==> src/rtl/ctrl_pkg.sv <==
// Shared types and constants for the controller: state encoding, opcodes, ALU selects.
// CTRL_ILLEGAL_HALT_EN: when defined, undefined opcodes decode to HALT instead of NOOP.
package ctrl_pkg;

  typedef enum logic [3:0] {
    S_INIT   = 4'd0,
    S_FETCH  = 4'd1,
    S_DECODE = 4'd2,
    S_LOAD_A = 4'd3,
    S_LOAD_B = 4'd4,
    S_STORE  = 4'd5,
    S_ADD    = 4'd6,
    S_SUB    = 4'd7,
    S_NOOP   = 4'd8,
    S_HALT   = 4'd9
  } state_e;

  localparam logic [3:0] OP_NOOP  = 4'b0000;
  localparam logic [3:0] OP_STORE = 4'b0001;
  localparam logic [3:0] OP_LOAD  = 4'b0010;
  localparam logic [3:0] OP_ADD   = 4'b0011;
  localparam logic [3:0] OP_SUB   = 4'b0100;
  localparam logic [3:0] OP_HALT  = 4'b0101;

  localparam logic [2:0] ALU_PASS = 3'b000;
  localparam logic [2:0] ALU_ADD  = 3'b001;
  localparam logic [2:0] ALU_SUB  = 3'b010;

  // Execute state entered from DECODE for a given opcode.
  function automatic state_e decode_exec(input logic [3:0] opcode);
    state_e nxt;
    case (opcode)
      OP_NOOP:  nxt = S_NOOP;
      OP_STORE: nxt = S_STORE;
      OP_LOAD:  nxt = S_LOAD_A;
      OP_ADD:   nxt = S_ADD;
      OP_SUB:   nxt = S_SUB;
      OP_HALT:  nxt = S_HALT;
`ifdef CTRL_ILLEGAL_HALT_EN
      default:  nxt = S_HALT;
`else
      default:  nxt = S_NOOP;
`endif
    endcase
    return nxt;
  endfunction

endpackage

==> src/rtl/program_counter.sv <==
// 7-bit program counter: synchronous clear has priority over increment; wraps 127 -> 0.
module program_counter (
  input  logic       clk_i,
  input  logic       clear_i,
  input  logic       inc_en_i,
  output logic [6:0] pc_o
);

  logic [6:0] pc_q;
  logic [6:0] pc_d;

  always_comb begin
    pc_d = pc_q;
    if (inc_en_i) pc_d = pc_q + 7'd1;
  end

  always_ff @(posedge clk_i) begin
    if (clear_i) pc_q <= 7'd0;
    else         pc_q <= pc_d;
  end

  assign pc_o = pc_q;

endmodule

==> src/rtl/controller_unit.sv <==
// Multi-cycle instruction controller: FETCH/DECODE/execute FSM, IR, Moore output decode.
// instr_data is expected combinationally valid for PC_addr in the same cycle.
module controller_unit
  import ctrl_pkg::*;
(
  input  logic        clk,
  input  logic        reset,
  output logic [6:0]  PC_addr,
  input  logic [15:0] instr_data,
  output logic [7:0]  D_addr,
  output logic        D_wr,
  output logic        RF_sel,
  output logic        RF_W_en,
  output logic [2:0]  ALU_s0,
  output logic [3:0]  WriteAddr,
  output logic [3:0]  rdAddrA,
  output logic [3:0]  rdAddrB,
  output logic [3:0]  state_out,
  output logic [15:0] ir_out,
  output logic        halted
);

  state_e      state_q, state_d;
  logic [15:0] ir_q, ir_d;
  logic [6:0]  pc;

  program_counter u_pc (
    .clk_i    (clk),
    .clear_i  (reset),
    .inc_en_i (state_q == S_FETCH),
    .pc_o     (pc)
  );

  always_comb begin
    state_d = state_q;
    ir_d    = ir_q;
    case (state_q)
      S_INIT:   state_d = S_FETCH;
      S_FETCH: begin
        state_d = S_DECODE;
        ir_d    = instr_data;
      end
      S_DECODE: state_d = decode_exec(ir_q[15:12]);
      S_LOAD_A: state_d = S_LOAD_B;
      S_LOAD_B, S_STORE, S_ADD, S_SUB, S_NOOP: state_d = S_FETCH;
      S_HALT:   state_d = S_HALT;
      default:  state_d = S_INIT;
    endcase
  end

  always_ff @(posedge clk) begin
    if (reset) begin
      state_q <= S_INIT;
      ir_q    <= 16'h0000;
    end else begin
      state_q <= state_d;
      ir_q    <= ir_d;
    end
  end

  // Control strobes depend on state only, so they are glitch-free relative to instr_data.
  always_comb begin
    D_addr  = 8'h00;
    D_wr    = 1'b0;
    RF_sel  = 1'b0;
    RF_W_en = 1'b0;
    ALU_s0  = ALU_PASS;
    halted  = 1'b0;
    case (state_q)
      S_LOAD_A: begin
        D_addr = ir_q[11:4];
        RF_sel = 1'b1;
      end
      S_LOAD_B: begin
        D_addr  = ir_q[11:4];
        RF_sel  = 1'b1;
        RF_W_en = 1'b1;
      end
      S_STORE: begin
        D_addr = ir_q[7:0];
        D_wr   = 1'b1;
      end
      S_ADD: begin
        ALU_s0  = ALU_ADD;
        RF_W_en = 1'b1;
      end
      S_SUB: begin
        ALU_s0  = ALU_SUB;
        RF_W_en = 1'b1;
      end
      S_HALT:  halted = 1'b1;
      default: ;
    endcase
  end

  assign PC_addr   = pc;
  assign rdAddrA   = ir_q[11:8];
  assign rdAddrB   = ir_q[7:4];
  assign WriteAddr = ir_q[3:0];
  assign state_out = state_q;
  assign ir_out    = ir_q;

endmodule

==> config.mk <==
export PLATFORM = asap7
export DESIGN_NAME = controller_unit
export DESIGN_NICKNAME = d
export VERILOG_FILES = /design/src/rtl/ctrl_pkg.sv /design/src/rtl/program_counter.sv /design/src/rtl/controller_unit.sv
export SDC_FILE = /design/constraint.sdc
export NUM_CORES = 1
export LEC_CHECK = 0
export BUFFER_PORTS_ARGS = -buffer_cell BUFx2_ASAP7_75t_R
export CAP_MARGIN = 20
export CELL_PAD_IN_SITES_DETAIL_PLACEMENT = 1
export CELL_PAD_IN_SITES_GLOBAL_PLACEMENT = 1
export CORE_MARGIN = 2
export CORE_UTILIZATION = 30
export CORNER = TC
export DETAILED_ROUTE_END_ITERATION = 8
export PLACE_DENSITY = 0.83
export SYNTH_ARGS = -nofsm -noshare
export SYNTH_HDL_FRONTEND = slang
export SYNTH_SLANG_ARGS = --single-unit
==> constraint.sdc <==
# times in ps, capacitances in fF
create_clock -name clk -period 230 [get_ports clk]
set_input_delay 46 -clock clk [delete_from_list [all_inputs] [get_ports clk]]
set_output_delay 46 -clock clk [all_outputs]
set_load 2 [all_outputs]
==> asap7_excerpts/config.mk <==
# Some lines of asap7/config.mk
# A value set with ?= is a default, which the design's own settings replace.
export DONT_USE_CELLS          = *x1p*_ASAP7* *xp*_ASAP7*
export DONT_USE_CELLS          += SDF* ICG*
export IO_PLACER_H             ?= M4
export IO_PLACER_V             ?= M5
export PLACE_DENSITY ?= 0.60
export MIN_ROUTING_LAYER       ?= M2
export MIN_CLK_ROUTING_LAYER   ?= M4
export MAX_ROUTING_LAYER       ?= M7
==> asap7_excerpts/tech.lef <==
# Some lines of asap7/lef/asap7_tech_1x_201209.lef
LAYER M2
  TYPE ROUTING ;
  DIRECTION HORIZONTAL ;
  WIDTH 0.018 ;
  PITCH 0.045 0.036 ;
END M2
LAYER M3
  TYPE ROUTING ;
  DIRECTION VERTICAL ;
  PITCH 0.036 ;
  WIDTH 0.018 ;
END M3
LAYER M4
  TYPE ROUTING ;
  DIRECTION HORIZONTAL ;
  PITCH 0.048 ;
  WIDTH 0.024 ;
END M4
LAYER M5
  TYPE ROUTING ;
  DIRECTION VERTICAL ;
  PITCH 0.048 ;
  WIDTH 0.024 ;
END M5
LAYER M6
  TYPE ROUTING ;
  DIRECTION HORIZONTAL ;
  PITCH 0.064 ;
  WIDTH 0.032 ;
END M6
LAYER M7
  TYPE ROUTING ;
  DIRECTION VERTICAL ;
  PITCH 0.064 ;
  WIDTH 0.032 ;
  TYPE ROUTING ;
  DIRECTION VERTICAL ;
END M7
# Some lines of asap7/lef/asap7sc7p5t_28_R_1x_220121a.lef
SITE asap7sc7p5t
  CLASS CORE ;
  SIZE 0.054 BY 0.270 ;
END asap7sc7p5t
==> asap7_excerpts/setRC.tcl <==
# Some lines of asap7/setRC.tcl
# Resistance in kohm and capacitance in fF, per um of wire. Final timing uses extracted values instead.
set_layer_rc -layer M2 -resistance 4.62311E-02 -capacitance 1.84542E-01
set_layer_rc -layer M3 -resistance 3.63251E-02 -capacitance 1.53955E-01
set_layer_rc -layer M4 -resistance 2.03083E-02 -capacitance 1.89434E-01
set_layer_rc -layer M5 -resistance 1.93005E-02 -capacitance 1.71593E-01
set_layer_rc -layer M6 -resistance 1.18619E-02 -capacitance 1.76146E-01
set_layer_rc -layer M7 -resistance 1.25311E-02 -capacitance 1.47030E-01
set_wire_rc -signal -resistance 3.23151E-02 -capacitance 1.73323E-01
set_wire_rc -clock -resistance 5.13971E-02 -capacitance 1.44549E-01
==> asap7_excerpts/cells.lib <==
/* Excerpt of the cell library that the flow read, with its values unchanged. It holds, for a
   selection of cell families, the type with the most total area after synthesis (run 1). Some cells
   of the worst setup path after layout (run 1) are included. Delay tables are given for some arcs
   of that path, cut to the rows and columns near its slews and loads. Of an arc's conditions, only
   those that set its delay on the path are kept. Further tables are examples, with their first few
   index points only. All files have the units and conditions of the first. Everything else is left
   out. */
/* asap7/lib/NLDM/asap7sc7p5t_AO_RVT_TT_nldm_211120.lib.gz */
library (asap7sc7p5t_AO_RVT_TT_nldm_211120) {
  delay_model : table_lookup;
  capacitive_load_unit (1,ff);
  leakage_power_unit : "1pW";
  time_unit : "1ps";
  voltage_unit : "1V";
  nom_temperature : 25;
  nom_voltage : 0.7;
  operating_conditions (PVT_0P7V_25C) {
    process : 1;
    temperature : 25;
    voltage : 0.7;
  }
  lu_table_template (delay_template_7x7_x1) {
    variable_1 : input_net_transition;
    variable_2 : total_output_net_capacitance;
  }
  cell (AO21x1_ASAP7_75t_R) {
    area : 0.08748;
    pin (Y) {
      direction : output;
      function : "(A1 * A2) + (B)";
      timing () {
        related_pin : "A2";
        timing_sense : positive_unate;
        timing_type : combinational;
        cell_fall (delay_template_7x7_x1) {
          index_1 ("10, 20");
          index_2 ("1.44, 2.88");
          values ( \
            "23.341, 28.467", \
            "26.3504, 31.5679" \
          );
        }
      }
    }
    pin (A1) {
      direction : input;
      capacitance : 0.556025;
      rise_capacitance : 0.556025;
      fall_capacitance : 0.547479;
    }
    pin (A2) {
      direction : input;
      capacitance : 0.57002;
      rise_capacitance : 0.57002;
      fall_capacitance : 0.56961;
    }
    pin (B) {
      direction : input;
      capacitance : 0.570737;
      rise_capacitance : 0.56451;
      fall_capacitance : 0.570737;
    }
  }
}
/* asap7/lib/NLDM/asap7sc7p5t_INVBUF_RVT_TT_nldm_220122.lib.gz */
library (asap7sc7p5t_INVBUF_RVT_TT_nldm_211120) {
  lu_table_template (delay_template_7x7_x1) {
    variable_1 : input_net_transition;
    variable_2 : total_output_net_capacitance;
  }
  cell (BUFx3_ASAP7_75t_R) {
    area : 0.08748;
    pin (Y) {
      direction : output;
      function : "A";
      timing () {
        related_pin : "A";
        timing_sense : positive_unate;
        timing_type : combinational;
        cell_rise (delay_template_7x7_x1) {
          index_1 ("20, 40");
          index_2 ("1.44, 2.88, 5.76");
          values ( \
            "20.3993, 22.7706, 26.961", \
            "25.6271, 28.069, 32.3295" \
          );
        }
      }
    }
    pin (A) {
      direction : input;
      capacitance : 0.62959;
      rise_capacitance : 0.62959;
      fall_capacitance : 0.629566;
    }
  }
  cell (INVx1_ASAP7_75t_R) {
    area : 0.04374;
    leakage_power () {
      value : 51.1588;
    }
    pin (Y) {
      direction : output;
      function : "!A";
    }
    pin (A) {
      direction : input;
      capacitance : 0.619928;
      rise_capacitance : 0.619928;
      fall_capacitance : 0.619647;
    }
  }
  cell (INVx5_ASAP7_75t_R) {
    area : 0.10206;
    pin (Y) {
      direction : output;
      function : "!A";
      timing () {
        related_pin : "A";
        timing_sense : negative_unate;
        timing_type : combinational;
        cell_fall (delay_template_7x7_x1) {
          index_1 ("10, 20");
          index_2 ("2.88, 5.76");
          values ( \
            "6.9175, 9.04748", \
            "8.99907, 11.9048" \
          );
        }
      }
    }
    pin (A) {
      direction : input;
      capacitance : 2.90749;
      rise_capacitance : 2.90695;
      fall_capacitance : 2.90749;
    }
  }
}
/* asap7/lib/NLDM/asap7sc7p5t_OA_RVT_TT_nldm_211120.lib.gz */
library (asap7sc7p5t_OA_RVT_TT_nldm_211120) {
  lu_table_template (delay_template_7x7_x1) {
    variable_1 : input_net_transition;
    variable_2 : total_output_net_capacitance;
  }
  power_lut_template (power_template_7x7_x1) {
    variable_1 : input_transition_time;
    variable_2 : total_output_net_capacitance;
  }
  cell (OA211x2_ASAP7_75t_R) {
    area : 0.11664;
    leakage_power () {
      value : 158.446;
    }
    pin (Y) {
      direction : output;
      function : "(A1 * B * C) + (A2 * B * C)";
      internal_power () {
        related_pin : "C";
        when : "(!A1 * A2 * B)";
        rise_power (power_template_7x7_x1) {
          index_1 ("5, 10, 20");
          index_2 ("1.44, 2.88, 5.76");
          values ( \
            "0.182451, 0.188444, 0.196101", \
            "0.18054, 0.186668, 0.194851", \
            "0.179179, 0.184837, 0.192528" \
          );
        }
      }
    }
    pin (A1) {
      direction : input;
      capacitance : 0.488092;
      rise_capacitance : 0.483123;
      fall_capacitance : 0.488092;
    }
    pin (A2) {
      direction : input;
      capacitance : 0.516908;
      rise_capacitance : 0.516651;
      fall_capacitance : 0.516908;
    }
    pin (B) {
      direction : input;
      capacitance : 0.393812;
      rise_capacitance : 0.393812;
      fall_capacitance : 0.387549;
    }
    pin (C) {
      direction : input;
      capacitance : 0.404454;
      rise_capacitance : 0.404454;
      fall_capacitance : 0.395856;
    }
  }
  cell (OAI22x1_ASAP7_75t_R) {
    area : 0.1458;
    pin (Y) {
      direction : output;
      function : "(!A1 * !A2) + (!B1 * !B2)";
      timing () {
        related_pin : "B2";
        timing_sense : negative_unate;
        timing_type : combinational;
        when : "(A1 * A2 * !B1)";
        cell_rise (delay_template_7x7_x1) {
          index_1 ("10, 20, 40");
          index_2 ("0.72, 1.44");
          values ( \
            "13.6319, 16.5151", \
            "16.9102, 19.8147", \
            "22.0089, 25.7344" \
          );
        }
      }
    }
    pin (A1) {
      direction : input;
      capacitance : 1.07027;
      rise_capacitance : 1.05422;
      fall_capacitance : 1.07027;
    }
    pin (A2) {
      direction : input;
      capacitance : 1.2082;
      rise_capacitance : 1.2082;
      fall_capacitance : 1.20629;
    }
    pin (B1) {
      direction : input;
      capacitance : 0.978748;
      rise_capacitance : 0.977069;
      fall_capacitance : 0.978748;
    }
    pin (B2) {
      direction : input;
      capacitance : 1.12179;
      rise_capacitance : 1.12179;
      fall_capacitance : 1.1063;
    }
  }
}
/* asap7/lib/NLDM/asap7sc7p5t_SEQ_RVT_TT_nldm_220123.lib */
library (asap7sc7p5t_SEQ_RVT_TT_nldm_220123) {
  power_lut_template (passive_power_template_7x1) {
    variable_1 : input_transition_time;
  }
  cell (DFFHQNx1_ASAP7_75t_R) {
    area : 0.2916;
    leakage_power () {
      value : 229.737;
    }
    pin (QN) {
      direction : output;
      function : "IQN";
    }
    pin (CLK) {
      direction : input;
      capacitance : 0.474736;
      rise_capacitance : 0.474467;
      fall_capacitance : 0.474736;
      internal_power () {
        when : "(!D * !QN)";
        fall_power (passive_power_template_7x1) {
          index_1 ("5, 10");
          values ( \
            "0.573837, 0.570405" \
          );
        }
      }
    }
    pin (D) {
      direction : input;
      capacitance : 0.558822;
      rise_capacitance : 0.558822;
      fall_capacitance : 0.555706;
    }
    ff (IQN,IQNN) {
      clocked_on : "CLK";
      next_state : "!D";
    }
  }
}
/* asap7/lib/NLDM/asap7sc7p5t_SIMPLE_RVT_TT_nldm_211120.lib.gz */
library (asap7sc7p5t_SIMPLE_RVT_TT_nldm_211120) {
  lu_table_template (delay_template_7x7_x1) {
    variable_1 : input_net_transition;
    variable_2 : total_output_net_capacitance;
  }
  cell (OR2x2_ASAP7_75t_R) {
    area : 0.08748;
    leakage_power () {
      value : 150.186;
    }
    pin (Y) {
      direction : output;
      function : "(A) + (B)";
    }
    pin (A) {
      direction : input;
      capacitance : 0.506717;
      rise_capacitance : 0.495458;
      fall_capacitance : 0.506717;
    }
    pin (B) {
      direction : input;
      capacitance : 0.520764;
      rise_capacitance : 0.520764;
      fall_capacitance : 0.519559;
    }
  }
  cell (OR3x1_ASAP7_75t_R) {
    area : 0.08748;
    pin (Y) {
      direction : output;
      function : "(A) + (B) + (C)";
      timing () {
        related_pin : "A";
        timing_sense : positive_unate;
        timing_type : combinational;
        cell_fall (delay_template_7x7_x1) {
          index_1 ("5, 10");
          index_2 ("0.72, 1.44, 2.88");
          values ( \
            "25.7458, 29.3404, 35.2803", \
            "26.7856, 30.3813, 36.3023" \
          );
        }
      }
    }
    pin (A) {
      direction : input;
      capacitance : 0.591509;
      rise_capacitance : 0.591509;
      fall_capacitance : 0.589412;
    }
    pin (B) {
      direction : input;
      capacitance : 0.553062;
      rise_capacitance : 0.541743;
      fall_capacitance : 0.553062;
    }
    pin (C) {
      direction : input;
      capacitance : 0.553348;
      rise_capacitance : 0.540973;
      fall_capacitance : 0.553348;
    }
  }
}
---- The excerpt's cells in the synthesized netlist (run 1) ----
cells by type
  cell              number  area of all instances (um^2)
  DFFHQNx1          27      7.873
  OA211x2           17      1.983
  OR2x2             17      1.487
  INVx1             29      1.268
  OAI22x1           8       1.166
  OR3x1             5       0.437
  AO21x1            4       0.350
  INVx5             1       0.102
  other types (22)  69      6.882
  all cells         177     21.549

---- Worst setup path after layout (run 1), arc by arc ----
Extracted parasitics: loads include the wires, and delays are computed at the effective capacitance, not at the whole load.
launch
  kind .................................... reg2out
  clock arrival at the launching flip-flop .. 52.5 ps
arcs
  cell      timing arc  edge in and out  wire delay to the input (ps)  slew at the input (ps)  load (fF)  arc delay (ps)
  DFFHQNx1  CLK -> QN   rise -> rise     0.0                           53.2                    1.43       64.5
  BUFx3     A -> Y      rise -> rise     0.1                           24.6                    3.57       24.9
  INVx5     A -> Y      rise -> fall     0.1                           15.2                    1.37       6.7
  OR3x1     A -> Y      fall -> fall     0.1                           6.0                     0.61       25.4
  AO21x1    A2 -> Y     fall -> fall     0.0                           11.2                    2.45       27.2
  BUFx3     A -> Y      fall -> fall     0.3                           21.8                    4.77       27.1
  OAI22x1   B2 -> Y     fall -> rise     0.4                           16.3                    0.74       15.8
  BUFx3     A -> Y      rise -> rise     0.1                           24.2                    2.29       22.8
end of the path
  arrival ................................. 268.2 ps
  required time ........................... 184.0 ps
  setup slack ............................. -84.2 ps

==> results by group, run 1 <==
GRT
  • GRT overflow: 0
  • First-pass GRT wire length: 1.03 mm
  • Vias in the first global route: 1921
  • Largest net degree at the start of global routing: 23
  • Total GRT Usage: 5.23%

Finish
  • Reg area: 7.89 um2
  • # fillers: 492
  • # diodes: 0
  • Final std cells w/o fill: 324
  • Synth-to-Final Area Change: 46.3%
  • Cell area after layout: 31.5 um2
  • Share of post-route cells with drive strength above 1: 66.7%
  • Nets: 283
  • Area of the multi-input gates: 10.7 um2

Power
  • Worst VDD drop: 4450 uV
  • PD cells: 20800 mW/mm2
  • LEAKAGE: 0.0348 uW

Detailed routing
  • First-pass detailed-route iteration total: 4
  • M2 Routed Length: 254 um
  • WL M3: 312 um
  • DR WL/cell: 2.13 um
  • Via count: 1881
  • Via-to-Cell Ratio: 5.81
  • 1st-iter DRT viols: 44
  • Final WL: 691 um
  • Wire length on M4: 67 um
  • Routed Antenna Nets: 0
  • Drc violations: 0

Yosys
  • #FFs+latches synth: 27
  • Syn nets: 195
  • Seq/Total Area, Yosys: 36.5%
  • Top post-synthesis cells by area: DFFHQNx1 (37%), OA211x2 (9.2%), OR2x2 (6.9%), INVx1 (5.9%), BUFx2 (5.8%)
  • Synth cell types: 30
  • Cells after synthesis: 177
  • Share of the synthesized area in the top cell type: 36.5%
  • Yosys top cell by area: DFFHQNx1
  • Synthesized area: 21.5 um2
  • Mean Syn Cell Area: 0.122 um2
  • Syn. warnings: 1

Timing
  • # setup viols final: 41
  • Worst-Margin Slew: 54.0 ps
  • Worst slew margin: 83.1%
  • RSZ-0062 raised after global routing: true
  • Hold Violations, Final: 0
  • Fin crit share: 137%
  • Fmax achieved: 3180 MHz
  • Final max-slew violation count: 0
  • Worst setup margin: -84.2 ps
  • Worst hold slack: 12.9 ps
  • Fin Clk Skew: 5.78 ps
  • Fin crit period: 314 ps

Place
  • Routability cong.: 0.564
  • Dpl cells: 303
  • Placed instance area: 28.1 um2
  • Detailed placement HPWL: 533 um
  • IO buf count: 70
  • Post-place setup slack: -19.8 ps

Clocking
  • CTS root buffer: BUFx2
  • Deepest clock path buffer count: 2
  • CTS Buf Count: 3
  • H-tree Lvls: 1
  • Worst-skew pair later-pin latency: 53 ps
  • CTS Hold Bufs: 0
  • CTS sink cnt: 27
  • Worst-path clk slew: 53 ps
  • CTS tree: done

Critical path
  • CP Max Fanout: 4
  • Slowest stage cell, crit path: DFFHQNx1
  • Origin of the worst setup path: state_out[1]$_SDFF_PP0_
  • CP most frequent cell: BUFx3
  • Crit path launch type: flip-flop
  • Data arrival time of the critical path: 268 ps
  • RR Startpoint: state_out[1]$_SDFF_PP0_
  • Critical Path RT: 184 ps
  • CP Cell Sequence: BUFx3 -> INVx5 -> OR3x1 -> AO21x1 -> BUFx3 -> OAI22x1 -> BUFx3
  • Setup crit end kind: primary output
  • Worst path max stage delay: 65 ps
  • Critical path class: reg -> out

Min path
  • Source of the worst hold timing path: reset
  • HP Class: in -> reg

Die
  • Placeable core area: 67.8 um2
  • Num rows: 30
  • I/O pin count: 72
  • Die X-Extent: 12.5 um
  • Die Span Y: 12.5 um
  • Die ar.: 156 um2
  • Starting density of the core: 31.8%

Outcome
  • Status: finished, violations left
  • Failing checks: negative setup slack

Job
  • Max Cap Viol: 0
-- stage by stage --
step / total power, uW / utilization [%] / setup TNS (ps)
2_1_floorplan: 453 / - / 0
3_3_place_gp: 528 / 41.5 / -256
3_5_place_dp: 532 / 41.5 / -323
4_1_cts: 640 / 44.8 / -1818
5_1_grt: 680 / 46.5 / -1904
6_report: 655 / 46.5 / -1640
-- synth_stat cells (all sizes together) --
cell and n:
INV 32, DFFHQN 27, BUF 21, OA211 17
OR2 17, AND2 11, AND3 8, OAI22 8
OA21 7, OR3 5, AO21 4, NAND2 3
XNOR2 3, AND5 2, NOR2 2, OR4 2
OR5 2, AND4 1, AO221 1, AO31 1
AOI211 1, OAI21 1, TIELO 1
-- where the power goes --
group	internal, uW	total [uW]	switching, uW
sequential	194	222	28.5
clock	31.8	76.8	45.0
combinational	191	356	165
-- sequential cells by signal, indices dropped and copies added, names as in the netlist --
signal and count:
ir_out 16, state_out 4, u_pc.pc_o 7
-- layer usage --
metal	vias up	global-route usage (%)	share of wire [%]
M4	48	2.24	9.7
M6	0	0	0
M1	750	-	-
M2	971	10.6	37
M5	0	2.11	8.2
M7	-	0	0
M3	112	10.5	45
-- worst max-delay path: cells and delay by family (launching register included) --
| family | cells | cell delay [ps] |
|---|---|---|
| AOI/OAI and AO/OA | 2 | 43 |
| buffers and inverters | 4 | 81 |
| DFF | 1 | 65 |
| and+or+nand+nor | 1 | 25 |
-- worst paths after layout --
check / end / slack, ps / cells after the start
worst max-delay path: D_addr[2] / -84 / 7
worst min-delay path: u_pc.pc_o[6]$_SDFFE_PP0P_ / 13 / 3
worst max register to register: u_pc.pc_o[0]$_SDFFE_PP0P_ / -40 / 8
worst min register to register: u_pc.pc_o[6]$_SDFFE_PP0P_ / 77 / 2
-- timing repair --
| action | 4_1_cts | 5_1_grt |
|---|---|---|
| gates resized for setup | 36 | 17 |
| setup buffers | 8 | 10 |
| pin swaps | 11 | 12 |
| endpoints found under the setup margin | 37 | 52 |
| gates cloned | 2 | 1 |
-- cells in the final DEF, fill, tap and decap left out, drive strengths merged, types with 2 or more instances in the layout --
master	Yosys	layout
AND3	8	8
OAI22	8	8
AO21	4	4
OR4	2	2
OA21	7	7
OR3	5	5
INV	32	32
BUF	21	107
OR2	17	17
DFFHQN	27	27
NOR2	2	2
NAND2	3	4
AND2	11	11
AND5	2	2
OR5	2	2
XNOR2	3	3
OA211	17	17
-- cell type report --
cell class                 count  area share [%]
clock buffer                   4            1.34
timing repair buffer         103            28.9
sequential                    27            25.0
inverter                      32            5.04
tap                           60            5.55
tie                            1           0.139
multi-input combinational     97            34.0
-- kinds of logic after synthesis --
kind of cell / after synthesis / synth area share, %
buf+inv: 53 / 15.8
flops: 27 / 36.5
other cells: 1 / 0.203
simple gates: 53 / 22.5
compound gates: 40 / 22.7
xor+xnor: 3 / 2.23
(Power assumes the default switching activity.)
==> inputs of run 2 (changes only) <==
--- a/config.mk
+++ b/config.mk
@@ -5,11 +5,12 @@
 export SDC_FILE = /design/constraint.sdc
 export NUM_CORES = 1
 export LEC_CHECK = 0
+export ABC_AREA = 1
 export BUFFER_PORTS_ARGS = -buffer_cell BUFx2_ASAP7_75t_R
 export CAP_MARGIN = 20
 export CELL_PAD_IN_SITES_DETAIL_PLACEMENT = 1
 export CELL_PAD_IN_SITES_GLOBAL_PLACEMENT = 1
-export CORE_MARGIN = 2
+export CORE_MARGIN = 1
 export CORE_UTILIZATION = 30
 export CORNER = TC
 export DETAILED_ROUTE_END_ITERATION = 8
==> run 2 against run 1 <==
  * The flow still finishes with violations (negative setup slack)
  * Largest cell class unchanged
  * Power rose by 7.7%
  * Wire length fell by 21%
  * Area after synthesis rose by 3.3%
  * Clock power rose by 34%
  * Hold slack worse by 7.8 ps
==> results by group, run 2 <==
GRT
  • Total GRT Usage: 5.64% (+0.41 points)
  • First-pass GRT wire length: 817 um (-20%)
  • GRT overflow: 0 (unchanged)
  • Largest net degree at the start of global routing: 23 (unchanged)
  • Vias in the first global route: 1819 (-5.3%)

Power
  • Clock Power Share: 14.6% (+2.9 points)
  • Power Internal: 443 uW (+6.3%)
  • PD cells: 21500 mW/mm2 (+3.5%)
  • Seq pwr share: 31.0% (-2.9 points)
  • Sw Share: 37.2% (+0.83 points)
  • Logic pwr share: 54.4% (about the same)
  • Net Switching: 262 uW (+10%)
  • Worst VDD drop: 3920 uV (-12%)
  • LEAKAGE: 0.0346 uW (-0.64%)

Finish
  • Synth-to-Final Area Change: 47.4%
  • Max reg flops: 16 (unchanged)
  • Most frequent cells in the layout: BUFx2 (69), OA21x2 (33), INVx1 (28)
  • Most common cell after layout, fill and taps aside: BUFx2
  • # diodes: 0 (unchanged)
  • Final std cells w/o fill: 342 (+5.6%)
  • # fillers: 518 (+5.3%)
  • Nets: 299 (+5.7%)
  • Fin util: 45.7% (-0.83 points)
  • Cell area after layout: 32.8 um2 (+4.1%)
  • Share of post-route cells with drive strength above 1: 59.6% (-7.0 points)

Min path
  • Hold endpoint: ir_out[4]$_SDFFE_PP0P_
  • HP Class: in -> reg
  • Worst Hold Depth: 2 (-1)
  • Source of the worst hold timing path: instr_data[4]

Critical path
  • Buf+Inv Stages, Crit Path: 2 (-2)
  • CP Max Fanout: 9 (+5)
  • Setup crit end kind: primary output
  • Critical path class: reg -> out
  • RR Startpoint: state_out[0]$_SDFF_PP0_
  • Crit-path leading delay family: flip-flops
  • CP most frequent cell: BUFx3
  • Reg-to-Reg End: u_pc.pc_o[0]$_SDFFE_PP0P_
  • Crit path launch type: flip-flop
  • Origin of the worst setup path: state_out[0]$_SDFF_PP0_
  • Critical Path RT: 184 ps (about the same)
  • Reg2reg setup slack: -39 ps (about the same)
  • Register-to-Register Path Depth: 9 (+1)
  • Slowest stage cell, crit path: DFFHQNx1
  • Worst path max stage delay: 72 ps (+7 ps)
  • CP Cell Sequence: BUFx3 -> OR3x1 -> AND2x4 -> OAI21x1 -> BUFx3
  • Data arrival time of the critical path: 256 ps (-12 ps)

Yosys
  • Complex-gate fraction of the synthesized area: 27.0% (+4.4 points)
  • Post-synth top flop: DFFHQNx1
  • Xor/xnor cell area share of the yosys netlist: 0% (-2.2 points)
  • Syn nets: 206 (+5.6%)
  • Share of flip-flops with an asynchronous set or reset: 0% (unchanged)
  • Largest family of logic cells by synthesized area: compound AO/OA/AOI/OAI gates
  • Synth cell types: 25 (-17%)
  • Yosys top cell by area: DFFHQNx1
  • Top post-synthesis cells by area: DFFHQNx1 (35%), OA21x2 (15%), OAI21x1 (7.3%), NAND2x1 (6.7%), INVx1 (5.9%)
  • Share of the synthesized area in the top cell type: 35.4% (-1.2 points)
  • Post-synth top cells: OA21x2 (33), INVx1 (30), DFFHQNx1 (27)
  • Simple-gate share of the synthesized area: 23.8% (+1.3 points)
  • Mean Syn Cell Area: 0.118 um2 (-2.7%)
  • Syn. warnings: 1 (unchanged)
  • Cells after synthesis: 188 (+6.2%)
  • Count leader, synth: OA21x2
  • Seq/Total Area, Yosys: 35.4% (-1.2 points)
  • #FFs+latches synth: 27 (unchanged)
  • Synthesized area: 22.3 um2 (+3.3%)
  • Adder-cell share of the synthesized area: 0% (unchanged)

Place
  • Dpl cells: 317 (+4.6%)
  • Placed instance area: 29.2 um2 (+3.7%)
  • Detailed placement HPWL: 423 um (-21%)
  • Routability cong.: 0.525 (-6.9%)
  • IO buf count: 70 (unchanged)

Clocking
  • Deepest clock path buffer count: 2 (unchanged)
  • CTS sink cnt: 27 (unchanged)
  • CTS Buf Count: 3 (unchanged)
  • CTS root buffer: BUFx2
  • H-tree Lvls: 1 (unchanged)
  • Worst-skew pair later-pin latency: 54 ps (about the same)
  • CTS tree: done
  • Worst-path clk slew: 52 ps (about the same)

Outcome
  • Status: finished, violations left
  • Failing checks: negative setup slack

Detailed routing
  • Final WL: 545 um (-21%)
  • DR WL/cell: 1.59 um (-25%)
  • 1st-iter DRT viols: 6 (-86%)
  • Via count: 1850 (-1.6%)
  • Wire length on M4: 53 um (-21%)
  • First-pass detailed-route iteration total: 2 (-2)
  • Via-to-Cell Ratio: 5.41 (-6.8%)
  • M2 Routed Length: 206 um (-19%)
  • WL M3: 255 um (-18%)
  • Routed Antenna Nets: 0 (unchanged)
  • Drc violations: 0 (unchanged)

Die
  • Die ar.: 113 um2 (-28%)
  • Starting density of the core: 31.0% (-0.80 points)
  • Die Span Y: 10.6 um (-15%)
  • Placeable core area: 71.9 um2 (+6.0%)
  • Num rows: 31 (+3.3%)
  • I/O pin count: 72 (unchanged)
  • Die X-Extent: 10.6 um (-15%)

Timing
  • Hold Violations, Final: 0 (unchanged)
  • Fin crit share: 131% (-5.3 points)
  • Fin crit period: 302 ps (-12.1 ps)
  • Setup total negative slack: -1641 ps (-0.850 ps)
  • Worst setup margin: -72.1 ps (+12.1 ps)
  • Worst slew margin: 79.4% (-3.8 points)
  • Fin Clk Skew: 6.01 ps (+0.229 ps)
  • Fmax achieved: 3310 MHz (+4.0%)
  • Final max-slew violation count: 0 (unchanged)
  • Worst-Margin Slew: 66.1 ps (+12.0 ps)
  • RSZ-0062 raised after global routing: true
  • # setup viols final: 41 (unchanged)

Job
  • Max Cap Viol: 0 (unchanged)
## run 2: cell types whose count changed in the layout (fill, tap and decap cells not counted), sizes merged, moves of 5 or more
cell   before  now
AND2       11    6
AOI21       0    5
NAND2       4   19
NOR2        2   18
OA21        7   33
OA211      17    0
OAI21       1   14
OAI22       8    0
OR2        17    0
## run 2: cells by family after synthesis
group / count (synthesis)
AND/OR/NAND/NOR: 52
flip-flops: 27
AO/OA/AOI/OAI: 56
other: 1
buffers and inverters: 52
## run 2: metal layers
metal / part of all wire [%] / GRT usage [%] / up-vias
M1: - / - / 761
M2: 38 / 11.8 / 953
M3: 47 / 10.8 / 97
M4: 9.7 / 2.50 / 39
M5: 5.5 / 2.53 / 0
M6: 0 / 0 / 0
M7: 0 / 0 / -
## run 2: cell type report
cell class / instances / area (um2) / area share [%]
Tap cell: 62 / 1.81 / 5.51
Multi-Input combinational cell: 109 / 11.8 / 36.0
Timing Repair Buffer: 105 / 8.98 / 27.4
Tie cell: 1 / 0.0437 / 0.133
Inverter: 34 / 1.62 / 4.93
Clock buffer: 4 / 0.656 / 2.00
Sequential cell: 27 / 7.89 / 24.0
## run 2: power by group through the flow
stage / combinational, uW / clock, uW / sequential, uW
floorplan: 233 / 0 / 228
finish: 384 / 103 / 219
CTS: 339 / 106 / 221
detailed placement: 319 / 0 / 230
global placement: 315 / 0 / 230
global route: 403 / 109 / 221
## run 2: metrics by stage
step | setup slack [ps] | hold WS (ps) | power [uW]
after detailed placement | -11.3 | 70.6 | 549
after global placement | -8.59 | 70.5 | 545
after global routing | -84.0 | 0.549 | 734
after floorplan | 4.08 | 55.2 | 461
final | -72.1 | 5.06 | 706
after CTS | -72.2 | 2.09 | 666
## run 2: worst max-delay path by stage
stage,to,slack (ps),cells past startpoint
3_3_place_gp,D_addr[0],-9,5
5_1_grt,D_addr[0],-84,6
4_1_cts,D_addr[0],-72,6
2_1_floorplan,D_addr[0],4,5
6_report,D_addr[7],-72,5
3_5_place_dp,D_addr[0],-11,6
## run 2: repair_timing
item | in CTS | in global routing
hold buffers | 0 | 8
setup buffers | 3 | 11
hold endpoints to repair | 0 | 8
gates resized for setup | 18 | 23
cloned | 1 | 1
endpoints found under the setup margin | 26 | 49
pin swaps | 5 | 8
==> inputs of run 3 (changes only) <==
--- a/config.mk
+++ b/config.mk
@@ -18,3 +18,4 @@
 export SYNTH_ARGS = -nofsm -noshare
 export SYNTH_HDL_FRONTEND = slang
 export SYNTH_SLANG_ARGS = --single-unit
+export TNS_END_PERCENT = 10
==> run 3 against run 2 <==
  * The run still ends with negative setup slack unresolved
  * Final area decreased by 4.6%
  * Hold slack lost 1.0 ps
  * Non-clock buffer count shrank 10
  * Flip-flop and latch count did not move
==> results by group, run 3 (synthesis results as in run 2) <==
Timing
  • Worst setup margin: -71.7 ps (+0.364 ps)
  • Hold Violations, Final: 0 (unchanged)
  • RSZ-0062 raised after global routing: true
  • Fin crit share: 131% (-0.16 points)
  • Final max-slew violation count: 0 (unchanged)
  • Fmax achieved: 3310 MHz (+0.12%)
  • Worst-Margin Slew: 67.3 ps (+1.23 ps)
  • Fin crit period: 302 ps (-0.364 ps)
  • # setup viols final: 38 (-7.3%)
  • Worst slew margin: 79.0% (-0.38 points)
  • Fin Clk Skew: 6.69 ps (+0.680 ps)
  • Worst hold slack: 4.01 ps (-1.05 ps)

Critical path
  • RR Startpoint: state_out[1]$_SDFF_PP0_
  • Slowest stage cell, crit path: DFFHQNx1
  • CP Cell Sequence: BUFx3 -> OR3x1 -> AND2x4 -> OAI21x1 -> BUFx3
  • Register-to-Register Path Depth: 6 (-3)
  • Reg-to-Reg End: u_pc.pc_o[3]$_SDFFE_PP0P_
  • Worst Setup EP: D_addr[0]
  • Setup crit end kind: primary output
  • CP Max Fanout: 9 (unchanged)
  • Data arrival time of the critical path: 256 ps (about the same)
  • Crit path launch type: flip-flop
  • Origin of the worst setup path: state_out[0]$_SDFF_PP0_
  • Worst path max stage delay: 72 ps (about the same)
  • Reg2reg setup slack: -19 ps (+20 ps)
  • Critical Path RT: 184 ps (about the same)
  • CP most frequent cell: BUFx3
  • Critical path class: reg -> out

Die
  • Die X-Extent: 10.6 um (unchanged)
  • Die ar.: 113 um2 (unchanged)
  • Starting density of the core: 31.0% (unchanged)
  • I/O pin count: 72 (unchanged)
  • Placeable core area: 71.9 um2 (unchanged)
  • Die Span Y: 10.6 um (unchanged)
  • Num rows: 31 (unchanged)

Clocking
  • CTS root buffer: BUFx2
  • Worst-skew pair later-pin latency: 55 ps (about the same)
  • CTS Buf Count: 3 (unchanged)
  • Deepest clock path buffer count: 2 (unchanged)
  • CTS sink cnt: 27 (unchanged)
  • H-tree Lvls: 1 (unchanged)
  • Worst-path clk slew: 54 ps (+2 ps)
  • CTS tree: done

Finish
  • Nets: 289 (-3.3%)
  • Most common cell after layout, fill and taps aside: BUFx2
  • Share of post-route cells with drive strength above 1: 57.8% (-1.9 points)
  • Max reg flops: 16 (unchanged)
  • # diodes: 0 (unchanged)
  • Synth-to-Final Area Change: 40.7%
  • Cell area after layout: 31.3 um2 (-4.6%)
  • Final std cells w/o fill: 332 (-2.9%)
  • Most frequent cells in the layout: BUFx2 (69), OA21x2 (33), DFFHQNx1 (26)

GRT
  • Largest net degree at the start of global routing: 23 (unchanged)
  • GR Layer Usage M2: 11.8% (-0.033 points)
  • M4 GRT Util: 2.50% (unchanged)
  • Most Crowded Layer GR: M2
  • Total GRT Usage: 5.63% (-0.013 points)
  • Vias in the first global route: 1814 (-0.27%)
  • First-pass GRT wire length: 815 um (-0.24%)
  • GRT overflow: 0 (unchanged)
  • Global-route M3 utilization: 10.8% (-0.028 points)

Place
  • Post-place setup slack: -11.3 ps (unchanged)
  • Dpl cells: 317 (unchanged)
  • Placed instance area: 29.2 um2 (unchanged)
  • IO buf count: 70 (unchanged)
  • Routability cong.: 0.525 (unchanged)
  • Detailed placement HPWL: 423 um (unchanged)

Min path
  • HP Class: in -> reg

Detailed routing
  • Via-to-Cell Ratio: 5.45 (+0.67%)
  • Wire length on M4: 54 um (+1.9%)
  • Drc violations: 0 (unchanged)
  • Via count: 1808 (-2.3%)
  • M2 Routed Length: 206 um (unchanged)
  • Routed Antenna Nets: 0 (unchanged)
  • Final WL: 527 um (-3.3%)
  • DR WL/cell: 1.59 um (-0.39%)
  • 1st-iter DRT viols: 14 (+8)
  • First-pass detailed-route iteration total: 2 (unchanged)
  • WL M3: 238 um (-6.7%)

Power
  • Seq pwr share: 33.7% (+2.7 points)
  • Net Switching: 252 uW (-3.9%)
  • Power Internal: 412 uW (-7.0%)
  • Clock Power Share: 15.6% (+1.0 points)
  • Worst VDD drop: 3710 uV (-5.5%)
  • PD cells: 21200 mW/mm2 (-1.4%)
  • Overall power: 664 uW (-5.9%)
  • Sw Share: 38.0% (+0.77 points)
  • LEAKAGE: 0.0321 uW (-7.1%)
  • Logic pwr share: 50.7% (-3.7 points)

Outcome
  • Status: finished, violations left
  • Failing checks: negative setup slack

Job
  • Max Cap Viol: 0 (unchanged)
run 3: through the flow:
| step | utilization [%] | setup TNS (ps) |
|---|---|---|
| after detailed placement | 40.6 | -85.7 |
| final | 43.6 | -1003 |
| after floorplan | - | 0 |
| after global placement | 40.6 | -57.9 |
| after global routing | 43.6 | -1421 |
| after CTS | 42.4 | -1088 |
run 3: per-layer routing:
layer	vias up	part of all wire, %
M1	741	-
M2	933	39
M3	97	45
M4	37	10
M5	0	5.3
M6	0	0
M7	-	0
run 3: final cells by class:
| class | instances | area (um2) |
|---|---|---|
| tie cells | 1 | 0.0437 |
| inverters | 34 | 1.66 |
| flip-flops and latches | 27 | 7.89 |
| multi-input cells | 109 | 11.5 |
| repair buffers | 95 | 7.73 |
| well taps | 62 | 1.81 |
| fillers | 515 | 40.5 |
| clock buffers | 4 | 0.656 |
run 3: worst min path at each step:
stage          slack (ps)                   endpoint                 startpoint  depth (start not counted)
4_1_cts                 2    ir_out[11]$_SDFFE_PP0P_             instr_data[11]                          2
3_5_place_dp           71  u_pc.pc_o[0]$_SDFFE_PP0P_  u_pc.pc_o[0]$_SDFFE_PP0P_                          2
5_1_grt               0.4     ir_out[9]$_SDFFE_PP0P_              instr_data[9]                          2
2_1_floorplan          55  u_pc.pc_o[1]$_SDFFE_PP0P_                      reset                          2
6_report                4     ir_out[4]$_SDFFE_PP0P_              instr_data[4]                          2
3_3_place_gp           70  u_pc.pc_o[0]$_SDFFE_PP0P_  u_pc.pc_o[0]$_SDFFE_PP0P_                          2
run 3: repair_timing:
item | 4_1_cts | 5_1_grt
resized for setup | 18 | 9
endpoints found under the hold margin | 0 | 8
cloned | 1 | 0
pin swaps | 4 | 2
setup endpoints to repair | 26 | 50
setup buffers | 2 | 0
hold buffers | 0 | 8
run 3: critical path: cells and delay by family (launching register included):
kind                   cells  cell delay [ps]
AOI/OAI and AO/OA          1               15
and+or+nand+nor            2               62
DFF                        1               72
buffers and inverters      2               50
run 3: power by group through the flow:
| stage | clock network (uW) | logic (uW) | registers, uW |
|---|---|---|---|
| floorplan | 0 | 233 | 228 |
| global placement | 0 | 315 | 230 |
| detailed placement | 0 | 319 | 230 |
| CTS | 106 | 334 | 223 |
| global route | 110 | 354 | 227 |
| finish | 104 | 337 | 224 |
